[src/rtl/uart_pkg.sv]
// Shared UART constants, state encodings and helpers.
// Imported by uart_tx and uart_rx; no ports.
package uart_pkg;

    localparam int   CPB_DEFAULT = 4;
    localparam int   DATA_BITS   = 8;
    localparam logic LINE_START  = 1'b0;
    localparam logic LINE_STOP   = 1'b1;

    typedef enum logic {
        TX_IDLE,
        TX_BUSY
    } tx_state_t;

    typedef enum logic [1:0] {
        RX_IDLE,
        RX_START,
        RX_DATA,
        RX_STOP
    } rx_state_t;

    // Width of a down-counter holding 0..n-1, never below 1 bit.
    function automatic int cnt_width(input int n);
        return (n > 2) ? $clog2(n) : 1;
    endfunction

endpackage

[src/rtl/uart_tx.sv]
// UART transmitter: one shifter plus a one-entry holding register.
// Ports: clk, rst (async high), in_data/in_valid/in_ready handshake,
//        SER_TX serial line (idle high), out_idle (fully drained).
module uart_tx
    import uart_pkg::*;
#(
    parameter int clocks_per_bit  = CPB_DEFAULT,
    parameter int extra_stop_bits = 0
) (
    input  logic                 clk,
    input  logic                 rst,
    input  logic [DATA_BITS-1:0] in_data,
    input  logic                 in_valid,
    output logic                 in_ready,
    output logic                 SER_TX,
    output logic                 out_idle
);

    localparam int CW = cnt_width(clocks_per_bit);
    localparam logic [CW-1:0] CYC_LAST = CW'(clocks_per_bit - 1);
    // Bit index 0 is start, 1..8 data, the rest stop bits.
    localparam logic [4:0] BIT_LAST =
        5'(DATA_BITS + 1 + extra_stop_bits);
    localparam logic [4:0] BIT_DATA_END = 5'(DATA_BITS);

    tx_state_t            state, state_n;
    logic [DATA_BITS-1:0] shreg, shreg_n;
    logic [CW-1:0]        cyc, cyc_n;
    logic [4:0]           bitc, bit_n;
    logic                 ser, ser_n;
    logic [DATA_BITS-1:0] hold, hold_n;
    logic                 hv, hv_n;
    logic                 rdy, rdy_n;
    logic                 accept;
    logic                 load;
    logic [DATA_BITS-1:0] load_byte;

    assign accept = in_valid && rdy;

    always_ff @(posedge clk or posedge rst) begin
        if (rst) begin
            state <= TX_IDLE;
            shreg <= '0;
            cyc   <= '0;
            bitc  <= '0;
            ser   <= LINE_STOP;
            hold  <= '0;
            hv    <= 1'b0;
            rdy   <= 1'b1;
        end else begin
            state <= state_n;
            shreg <= shreg_n;
            cyc   <= cyc_n;
            bitc  <= bit_n;
            ser   <= ser_n;
            hold  <= hold_n;
            hv    <= hv_n;
            rdy   <= rdy_n;
        end
    end

    always_comb begin
        state_n   = state;
        shreg_n   = shreg;
        cyc_n     = cyc;
        bit_n     = bitc;
        ser_n     = ser;
        hold_n    = hold;
        hv_n      = hv;
        load      = 1'b0;
        load_byte = in_data;
        unique case (state)
            TX_IDLE: begin
                if (accept) load = 1'b1;
            end
            TX_BUSY: begin
                if (cyc != '0) begin
                    cyc_n = cyc - CW'(1);
                    if (accept) begin
                        hold_n = in_data;
                        hv_n   = 1'b1;
                    end
                end else if (bitc == BIT_LAST) begin
                    // Frame ends: chain the next byte with no gap.
                    if (hv) begin
                        load      = 1'b1;
                        load_byte = hold;
                        hv_n      = 1'b0;
                    end else if (accept) begin
                        load = 1'b1;
                    end else begin
                        state_n = TX_IDLE;
                        ser_n   = LINE_STOP;
                    end
                end else begin
                    cyc_n = CYC_LAST;
                    bit_n = bitc + 5'd1;
                    if (bitc < BIT_DATA_END) begin
                        ser_n   = shreg[0];
                        shreg_n = {1'b0, shreg[DATA_BITS-1:1]};
                    end else begin
                        ser_n = LINE_STOP;
                    end
                    if (accept) begin
                        hold_n = in_data;
                        hv_n   = 1'b1;
                    end
                end
            end
            default: ;
        endcase
        if (load) begin
            state_n = TX_BUSY;
            shreg_n = load_byte;
            cyc_n   = CYC_LAST;
            bit_n   = '0;
            ser_n   = LINE_START;
        end
        rdy_n = !hv_n;
    end

    assign in_ready = rdy;
    assign SER_TX   = ser;
    assign out_idle = (state == TX_IDLE) && !hv
                   && (ser == LINE_STOP);

endmodule

[config.mk]
export PLATFORM = asap7
export DESIGN_NAME = uart_tx
export DESIGN_NICKNAME = d
export VERILOG_FILES = /design/src/rtl/uart_pkg.sv /design/src/rtl/uart_tx.sv
export SDC_FILE = /design/constraint.sdc
export NUM_CORES = 1
export LEC_CHECK = 0
export BUFFER_PORTS_ARGS = -buffer_cell BUFx2_ASAP7_75t_R
export CAP_MARGIN = 20
export CELL_PAD_IN_SITES_DETAIL_PLACEMENT = 1
export CELL_PAD_IN_SITES_GLOBAL_PLACEMENT = 1
export CORE_UTILIZATION = 35
export CORNER = BC
export DETAILED_ROUTE_END_ITERATION = 10
export GPL_TIMING_DRIVEN = 0
export PLACE_DENSITY = 0.58
export SYNTH_ARGS = -nofsm -noshare
export SYNTH_HDL_FRONTEND = slang
export SYNTH_SLANG_ARGS = --single-unit
export TNS_END_PERCENT = 100
[constraint.sdc]
# times in ps, capacitances in fF
create_clock -name clk -period 490 [get_ports clk]
set_input_delay 73.5 -clock clk [delete_from_list [all_inputs] [get_ports clk]]
set_output_delay 73.5 -clock clk [all_outputs]
set_load 10 [all_outputs]
# Word-level counts from Yosys, hierarchy flattened
# Cells that the tools add are included.
[totals]
reg_bits = 27
in_bits = 11
out_inout_bits = 3
[op_classes]
addsub = 2
magnitude_cmp = 1
n_eq_ne = 7
muxes = 40
bitwise_logic = 1
n_reduce_logical = 13
[ops]
columns = ["op", "n"]
rows = [
  ["8-bit 2-to-1 mux", 12],
  ["5-bit 2-to-1 mux", 4],
  ["1-bit 2-to-1 mux", 19],
  ["3-bit inequality test (second input constant)", 3],
  ["2-bit 2-to-1 mux", 4],
  ["4-bit AND reduction", 2],
  ["2-bit inequality test (second input constant)", 3],
  ["2-bit nonzero test", 3],
  ["5-bit by 1-bit adder with 5-bit output (second input constant)", 1],
  ["5-bit by 4-bit equality test with 1-bit output (second input constant)", 1],
  ["5-bit by 4-bit less-than comparator with 1-bit output (second input constant)", 1],
  ["2-bit AND reduction", 2],
  ["1-bit logical AND", 3],
  ["3-bit AND reduction", 1],
  ["1-bit zero test", 2],
  ["1-bit case mux with 2 select lines", 1],
  ["2-bit by 1-bit subtractor with 2-bit output (second input constant)", 1],
  ["1-bit inverter", 1],
]

# Depth between registers and ports, before layout
# Gate-level depths: netlist of run 1.
[logic_depth]
word_depth = 8
ltp_mapped = 7
ltp_nobuf = 5

# Worst setup path after synthesis of run 1
# No wires, ideal clock.
[synth_timing]
kind = "register to output"
startpoint = "reg ser, in the netlist SER_TX"
endpoint = "out out_idle"
arrival_time_ps = 123.6
setup_slack_ps = 292.9
stages_incl_launch_ff = 3
path_buffers = 0
cell_sequence = "DFFASRHQNx1 > INVx1 > AND3x1"
[synth_via]
elab_chain_cells = 1
[synth_lines]
columns = ["element", "line", "text"]
rows = [
  ["from (decl)", "uart_tx.sv:30", "logic ser, ser_n;"],
  ["from (signal assigned)", "uart_tx.sv:55", "ser <= ser_n;"],
  ["1-bit logical AND", "uart_tx.sv:125", "&& (ser == LINE_STOP);"],
  ["to (decl)", "uart_tx.sv:16", "output logic out_idle"],
]
# No other way between the ends.

# Worst setup path after layout of run 1
[layout_timing]
startpoint = "reg state"
endpoint = "out out_idle"
[layout_via]
elab_chain_cells = 3
[layout_lines]
columns = ["element", "line", "text"]
rows = [
  ["from (decl)", "uart_tx.sv:26", "tx_state_t state, state_n;"],
  ["from (signal assigned)", "uart_tx.sv:51", "state <= state_n;"],
  ["1-bit inverter", "-", ""],
  ["1-bit logical AND", "uart_tx.sv:124", "assign out_idle = (state == TX_IDLE) && !hv"],
  ["1-bit logical AND", "uart_tx.sv:125", ""],
]
# No other way between the ends.

==> reports/metrics.csv, run 1 <==
stage,metric,value,unit
run_status,status,"finished, final reports clean",
setup_path,"Max stage delay cell, worst path",DFFASRHQNx1,
yosys,Synth area leaders,"DFFASRHQNx1 (46%), OA21x2 (8.2%), INVx1 (5.1%)",
global_routing,GRT overflow,0,
timing,Slew HR,44.7,%
job,max cap viols,0,
global_routing,pin count of the biggest net entering global routing,28,
placement,DP Area,26.1,um2
yosys,Synth Area per Inst,0.145,um2
yosys,sequential fraction of the synthesis area,45.8,%
yosys,Cell variety after synth,30,
cts,clock buffer depth,2,
yosys,yosys warns,1,
placement,Final Wtd Congestion,0.533,
cells_and_area,final non-filler cell total,255,
drt,drt total wl,428,um
timing,RSZ-0062 raised after global routing,no,
cts,Clock H-tree levels,1,
setup_path,Crit path arrival time,166,ps
setup_path,critical path's most frequent cell,BUFx6f,
die,Top Ports,14,
global_routing,GRT Overall Usage,5.60,%
timing,FMAX,4.17,GHz
cts,TritonCTS clock tree,done,
yosys,"area leader, netlist",DFFASRHQNx1,
setup_path,flop-to-flop setup slack,287,ps
yosys,Async SR Flop Fraction,100,%
cells_and_area,fillers,402,
drt,1st-iter DRT viols,46,
placement,# placed instances,251,
cells_and_area,number of nets in the layout,209,
worst_hold_path,Worst Hold Class,input port to flip-flop,
cts,Sink Count,27,
placement,dpl ws,279,ps
setup_path,Setup crit end kind,output pin,
yosys,Cells after Synth,154,
global_routing,first-pass GRT wire length,719,um
cells_and_area,# diodes,0,
drt,detailed-route vias per instance,5.82,
cts,setup repair bufs after CTS,0,
yosys,Synth Register Bits,27,
cts,cts hold-fix bufs,0,
yosys,Post-Syn Area,22.3,um2
cts,TritonCTS Buffers,3,
cts,Clock Latency Late Sink,39,ps
drt,drc violations,0,
global_routing,vias in the first global route,1467,
drt,Antenna Nets Post-Route,0,
die,Die Area,99.8,um2
setup_path,Setup crit start,state,
yosys,Synth top area share,45.8,%
cells_and_area,P&R area growth vs syn,18.9,%
setup_path,Critical Path RT,417,ps
timing,min Tclk post-route,240,ps
timing,Worst Skew,3.51,ps
power_and_ir_drop,Max VDD drop,1220,uV
power_and_ir_drop,Net Sw Power,0.0485,mW
setup_path,CP max FO,10,
setup_path,CP max stage delay,48,ps
cts,"Reg clk slew, reported paths",36,ps
power_and_ir_drop,Combinational Power Share,20.2,%
timing,Final period util,48.9,%
drt,Pre-antenna DRT Iters,4,
cts,Post-CTS Resized,0,
cells_and_area,most frequent cells in the layout,"DFFASRHQNx1 (27), TIEHIx1 (27), INVx1 (26), BUFx2 (18), OA21x2 (18)",
die,core region area,62.2,um2
setup_path,Worst Reg2Reg Path Length in Cells,7,
power_and_ir_drop,Pleak,13.9,nW
die,Starting Density,35.9,%
drt,wire length on M2,191,um
power_and_ir_drop,PD cells,6100,mW/mm2
setup_path,CP endpoint,out_idle,
power_and_ir_drop,part of the power in registers,49.6,%
drt,routed wl M3,203,um
drt,via count,1485,
setup_path,RR Startpoint,bitc[4],
drt,WL/cell,1.68,um
placement,Port Buffer Count,13,
timing,worst-margin pin slew,177,ps
timing,Fin. Hold Viols,0,
setup_path,Setup Crit Path Kind,flip-flop to output pin,
cells_and_area,Layout Utilization,42.7,%
die,# rows,29,
power_and_ir_drop,P_int,0.114,mW
power_and_ir_drop,Switching Fraction,29.9,%
setup_path,crit path launch type,flip-flop,
power_and_ir_drop,clock power share,30.2,%
setup_path,worst reg2reg path endpoint,hold[7],
placement,hpwl dp,319,um
timing,total negative slack,0,ps
cells_and_area,share of layout cells above drive strength 1,32.5,%
die,die width,9.99,um
die,die span in y,9.99,um
timing,Slew Limit Fails,0,
cells_and_area,design area,26.6,um2
cts,Root Buffer,BUFx2,
drt,wire length on M4,22,um
yosys,ys flop type,DFFASRHQNx1,
timing,endpoints failing setup,0,
setup_path,CP cell instances,BUFx6f > BUFx6f > AND3x1 > BUFx2,
timing,final worst slack,250,ps
[final cells by class]
class,count,area [um2],share of cell area (%)
Timing Repair Buffer,13,0.948,3.57
Tie cell,27,1.18,4.45
Multi-Input combinational cell,92,9.99,37.6
Tap cell,58,1.69,6.37
Inverter,26,1.14,4.28
Sequential cell,27,10.2,38.5
Buffer,8,0.933,3.51
Clock buffer,4,0.452,1.70
[layer usage]
layer,up-vias,part of all wire [%],global-route usage [%]
M4,10,5.1,1.31
M6,0,0,0
M5,0,2.6,1.59
M2,840,45,13.7
M3,58,47,10.7
M1,577,-,-
M7,-,0,0
[cells in the mapped netlist (2+ instances only)]
cell type    count
DFFASRHQNx1     27
INVx1           26
OA21x2          18
AND3x1          11
NAND2x1         10
AO21x1           9
OR3x1            5
AND2x2           4
AO221x1          4
BUFx6f           4
OAI21x1          4
AO221x2          3
AOI21x1          3
OR4x1            3
AND2x4           2
BUFx2            2
NOR2x1           2
NOR2x2           2
OA211x2          2
XNOR2x2          2
XOR2x2           2
[flip-flops by register name, indices dropped and copies added (netlist names)]
| name | count |
|---|---|
| SER_TX | 1 |
| bitc | 5 |
| cyc | 2 |
| hold | 8 |
| hv | 1 |
| in_ready | 1 |
| shreg | 8 |
| state | 1 |
[how the worst min path moves through the flow]
stage                     slack (ps)  cells past startpoint       start  endpoint
after floorplan                   45                      2    shreg[7]  shreg[7]
after detailed placement          46                      2    shreg[7]  shreg[7]
after CTS                         45                      2  in_data[7]   hold[7]
after global placement            46                      2    shreg[7]  shreg[7]
final                             47                      2  in_data[7]   hold[7]
after global routing              44                      2  in_data[7]   hold[7]
[worst max-delay path: cells and delay by family, from the launching register on]
kind	cells	cell delay [ps]
flops	1	48
simple gates	1	19
buf+inv	3	59
[stage by stage]
stage | hold slack [ps] | total power, mW
2_1_floorplan | 44.6 | 0.110
3_3_place_gp | 45.8 | 0.115
3_5_place_dp | 46.1 | 0.115
4_1_cts | 45.4 | 0.164
5_1_grt | 44.4 | 0.167
6_report | 46.6 | 0.162
[power by group through the flow]
stage / combinational [mW] / sequential (mW) / clock, mW
detailed placement: 0.0328 / 0.0825 / 0
global route: 0.0344 / 0.0810 / 0.0519
global placement: 0.0323 / 0.0823 / 0
finish: 0.0328 / 0.0804 / 0.0489
floorplan: 0.0279 / 0.0818 / 0
CTS: 0.0329 / 0.0805 / 0.0505
[logic make-up after synthesis]
group / Yosys count / synth area share [%]
flip-flops: 27 / 45.8
AO/OA/AOI/OAI: 46 / 23.1
other: 1 / 0.196
buffers and inverters: 34 / 9.27
XOR/XNOR: 4 / 2.87
AND/OR/NAND/NOR: 42 / 18.7
Power figures use the tool's default switching activity.
==> run 2: changes to the inputs <==
--- a/config.mk
+++ b/config.mk
@@ -13,7 +13,7 @@
 export CORNER = BC
 export DETAILED_ROUTE_END_ITERATION = 10
 export GPL_TIMING_DRIVEN = 0
-export PLACE_DENSITY = 0.58
+export PLACE_DENSITY = 0.61
 export SYNTH_ARGS = -nofsm -noshare
 export SYNTH_HDL_FRONTEND = slang
 export SYNTH_SLANG_ARGS = --single-unit
==> constraint.sdc (replaced) <==
# times in ps, capacitances in fF
create_clock -name clk -period 200 [get_ports clk]
set_input_delay 30 -clock clk [delete_from_list [all_inputs] [get_ports clk]]
set_output_delay 30 -clock clk [all_outputs]
set_load 10 [all_outputs]
==> reports/metrics.csv, run 2 (synthesis gave the netlist of run 1 again) <==
stage,metric,value,unit
die,Die Area,99.8,um2
placement,Final Wtd Congestion,0.525,
setup_path,Setup Crit Path Kind,flip-flop to output pin,
drt,WL/cell,1.59,um
global_routing,GRT overflow,0,
die,Starting Density,35.9,%
cts,Sink Count,27,
cells_and_area,P&R area growth vs syn,21.5,%
die,die width,9.99,um
drt,drt total wl,416,um
die,die span in y,9.99,um
setup_path,critical path's most frequent cell,BUFx6f,
drt,Antenna Nets Post-Route,0,
cts,Clock Latency Late Sink,38,ps
placement,DP Area,26.1,um2
timing,Slew HR,46.7,%
timing,total negative slack,0,ps
die,# rows,29,
drt,via count,1517,
cts,Clock H-tree levels,1,
setup_path,CP max FO,10,
cells_and_area,fillers,394,
job,max cap viols,0,
setup_path,Crit path arrival time,163,ps
cts,Root Buffer,BUFx2,
setup_path,"Max stage delay cell, worst path",DFFASRHQNx1,
timing,Final Hold Slack,4.20,ps
setup_path,Critical Path RT,170,ps
die,core region area,62.2,um2
worst_hold_path,hold depth,2,
drt,detailed-route vias per instance,5.79,
global_routing,M2 track demand over resource,12.1,%
global_routing,pin count of the biggest net entering global routing,28,
cts,TritonCTS Buffers,3,
drt,1st-iter DRT viols,19,
cells_and_area,most frequent cells in the layout,"DFFASRHQNx1 (27), TIEHIx1 (27), INVx1 (26), OA21x2 (18), BUFx2 (17)",
power_and_ir_drop,Pleak,14.9,nW
setup_path,crit path launch type,flip-flop,
cts,clock buffer depth,2,
timing,min Tclk post-route,193,ps
global_routing,vias in the first global route,1519,
power_and_ir_drop,PD cells,14500,mW/mm2
setup_path,CP cell instances,BUFx6f > BUFx6f > AND3x1 > BUFx2,
cells_and_area,design area,27.1,um2
timing,endpoints failing setup,0,
cts,cts hold-fix bufs,0,
cells_and_area,Regs by FF count,"hold: 8 flops, shreg: 8 flops, bitc: 5 flops",
global_routing,GR Layer Usage M3,10.7,%
setup_path,Worst Reg2Reg Path Length in Cells,6,
run_status,status,"finished, final reports clean",
timing,worst-margin pin slew,170,ps
timing,RSZ-0062 raised after global routing,no,
timing,Slew Limit Fails,0,
power_and_ir_drop,Max VDD drop,3080,uV
drt,Pre-antenna DRT Iters,4,
placement,hpwl dp,312,um
placement,Port Buffer Count,13,
timing,Final period util,96.7,%
global_routing,first-pass GRT wire length,680,um
timing,Fin. Hold Viols,0,
cells_and_area,# diodes,0,
timing,FMAX,5.17,GHz
setup_path,CP max stage delay,47,ps
global_routing,GRT M4 Usage,1.48,%
setup_path,Setup crit end kind,output pin,
cts,TritonCTS clock tree,done,
drt,drc violations,0,
die,Top Ports,14,
cells_and_area,Multi-input gate area,9.99,um2
cells_and_area,number of nets in the layout,216,
global_routing,GRT Overall Usage,5.30,%
worst_hold_path,Worst Hold Class,input port to flip-flop,
cts,"Reg clk slew, reported paths",34,ps
cells_and_area,share of layout cells above drive strength 1,34.8,%
global_routing,GR peak layer,M2,
cells_and_area,Reg area,10.2,um2
timing,Worst Skew,3.33,ps
-- run 2: path summary, 6_finish.rpt --
| path | from | endpoint | slack, ps |
|---|---|---|---|
| worst max-delay path | state | out_idle | 7 |
| worst min-delay path | in_data[6] | hold[6] | 4 |
| worst max register to register | cyc[0] | shreg[0] | 7 |
| worst min register to register | hold[7] | hold[7] | 50 |
| max in group asynchronous | rst | SER_TX | 109 |
| min in group asynchronous | rst | bitc[2] | 30 |
-- run 2: per-stage QoR --
step | total power, mW | std cells | util (%) | setup WS [ps]
6_report | 0.395 | 262 | 43.7 | 6.59
5_1_grt | 0.407 | 262 | 43.7 | 1.05
4_1_cts | 0.400 | 258 | 43.2 | 2.45
3_5_place_dp | 0.282 | 251 | 42.0 | 2.42
3_3_place_gp | 0.281 | 251 | 42.0 | 3.30
2_1_floorplan | 0.269 | 180 | - | 13.8
-- run 2: cell type report --
cell class | count | share of cell area [%]
clock buffers | 4 | 1.67
multi-input cells | 92 | 36.8
well taps | 58 | 6.23
inverters | 26 | 4.19
tie cells | 27 | 4.35
plain buffers | 7 | 2.96
flip-flops and latches | 27 | 37.7
repair buffers | 21 | 6.07
-- run 2: timing repair --
action | CTS | global route
setup buffers | 3 | 5
setup endpoints to repair | 3 | 11
gates resized for setup | 0 | 1
pin swaps | 0 | 2
-- run 2: report_power, final --
group | internal, mW | total [mW] | switching, mW
sequential | 0.184 | 0.197 | 0.0135
combinational | 0.0394 | 0.0793 | 0.0399
clock | 0.0548 | 0.118 | 0.0632
total | 0.278 | 0.395 | 0.117
-- run 2: critical path: cells and delay by family (launching register included) --
family | cells | cell delay [ps]
AND/OR/NAND/NOR | 1 | 18
buffers and inverters | 3 | 58
flip-flops | 1 | 47
-- run 2: per-layer routing --
metal	vias to the layer above	wire, um
M1	591	-
M2	861	176
M3	58	204
M4	7	26
M5	0	9
M6	0	0
M7	-	0
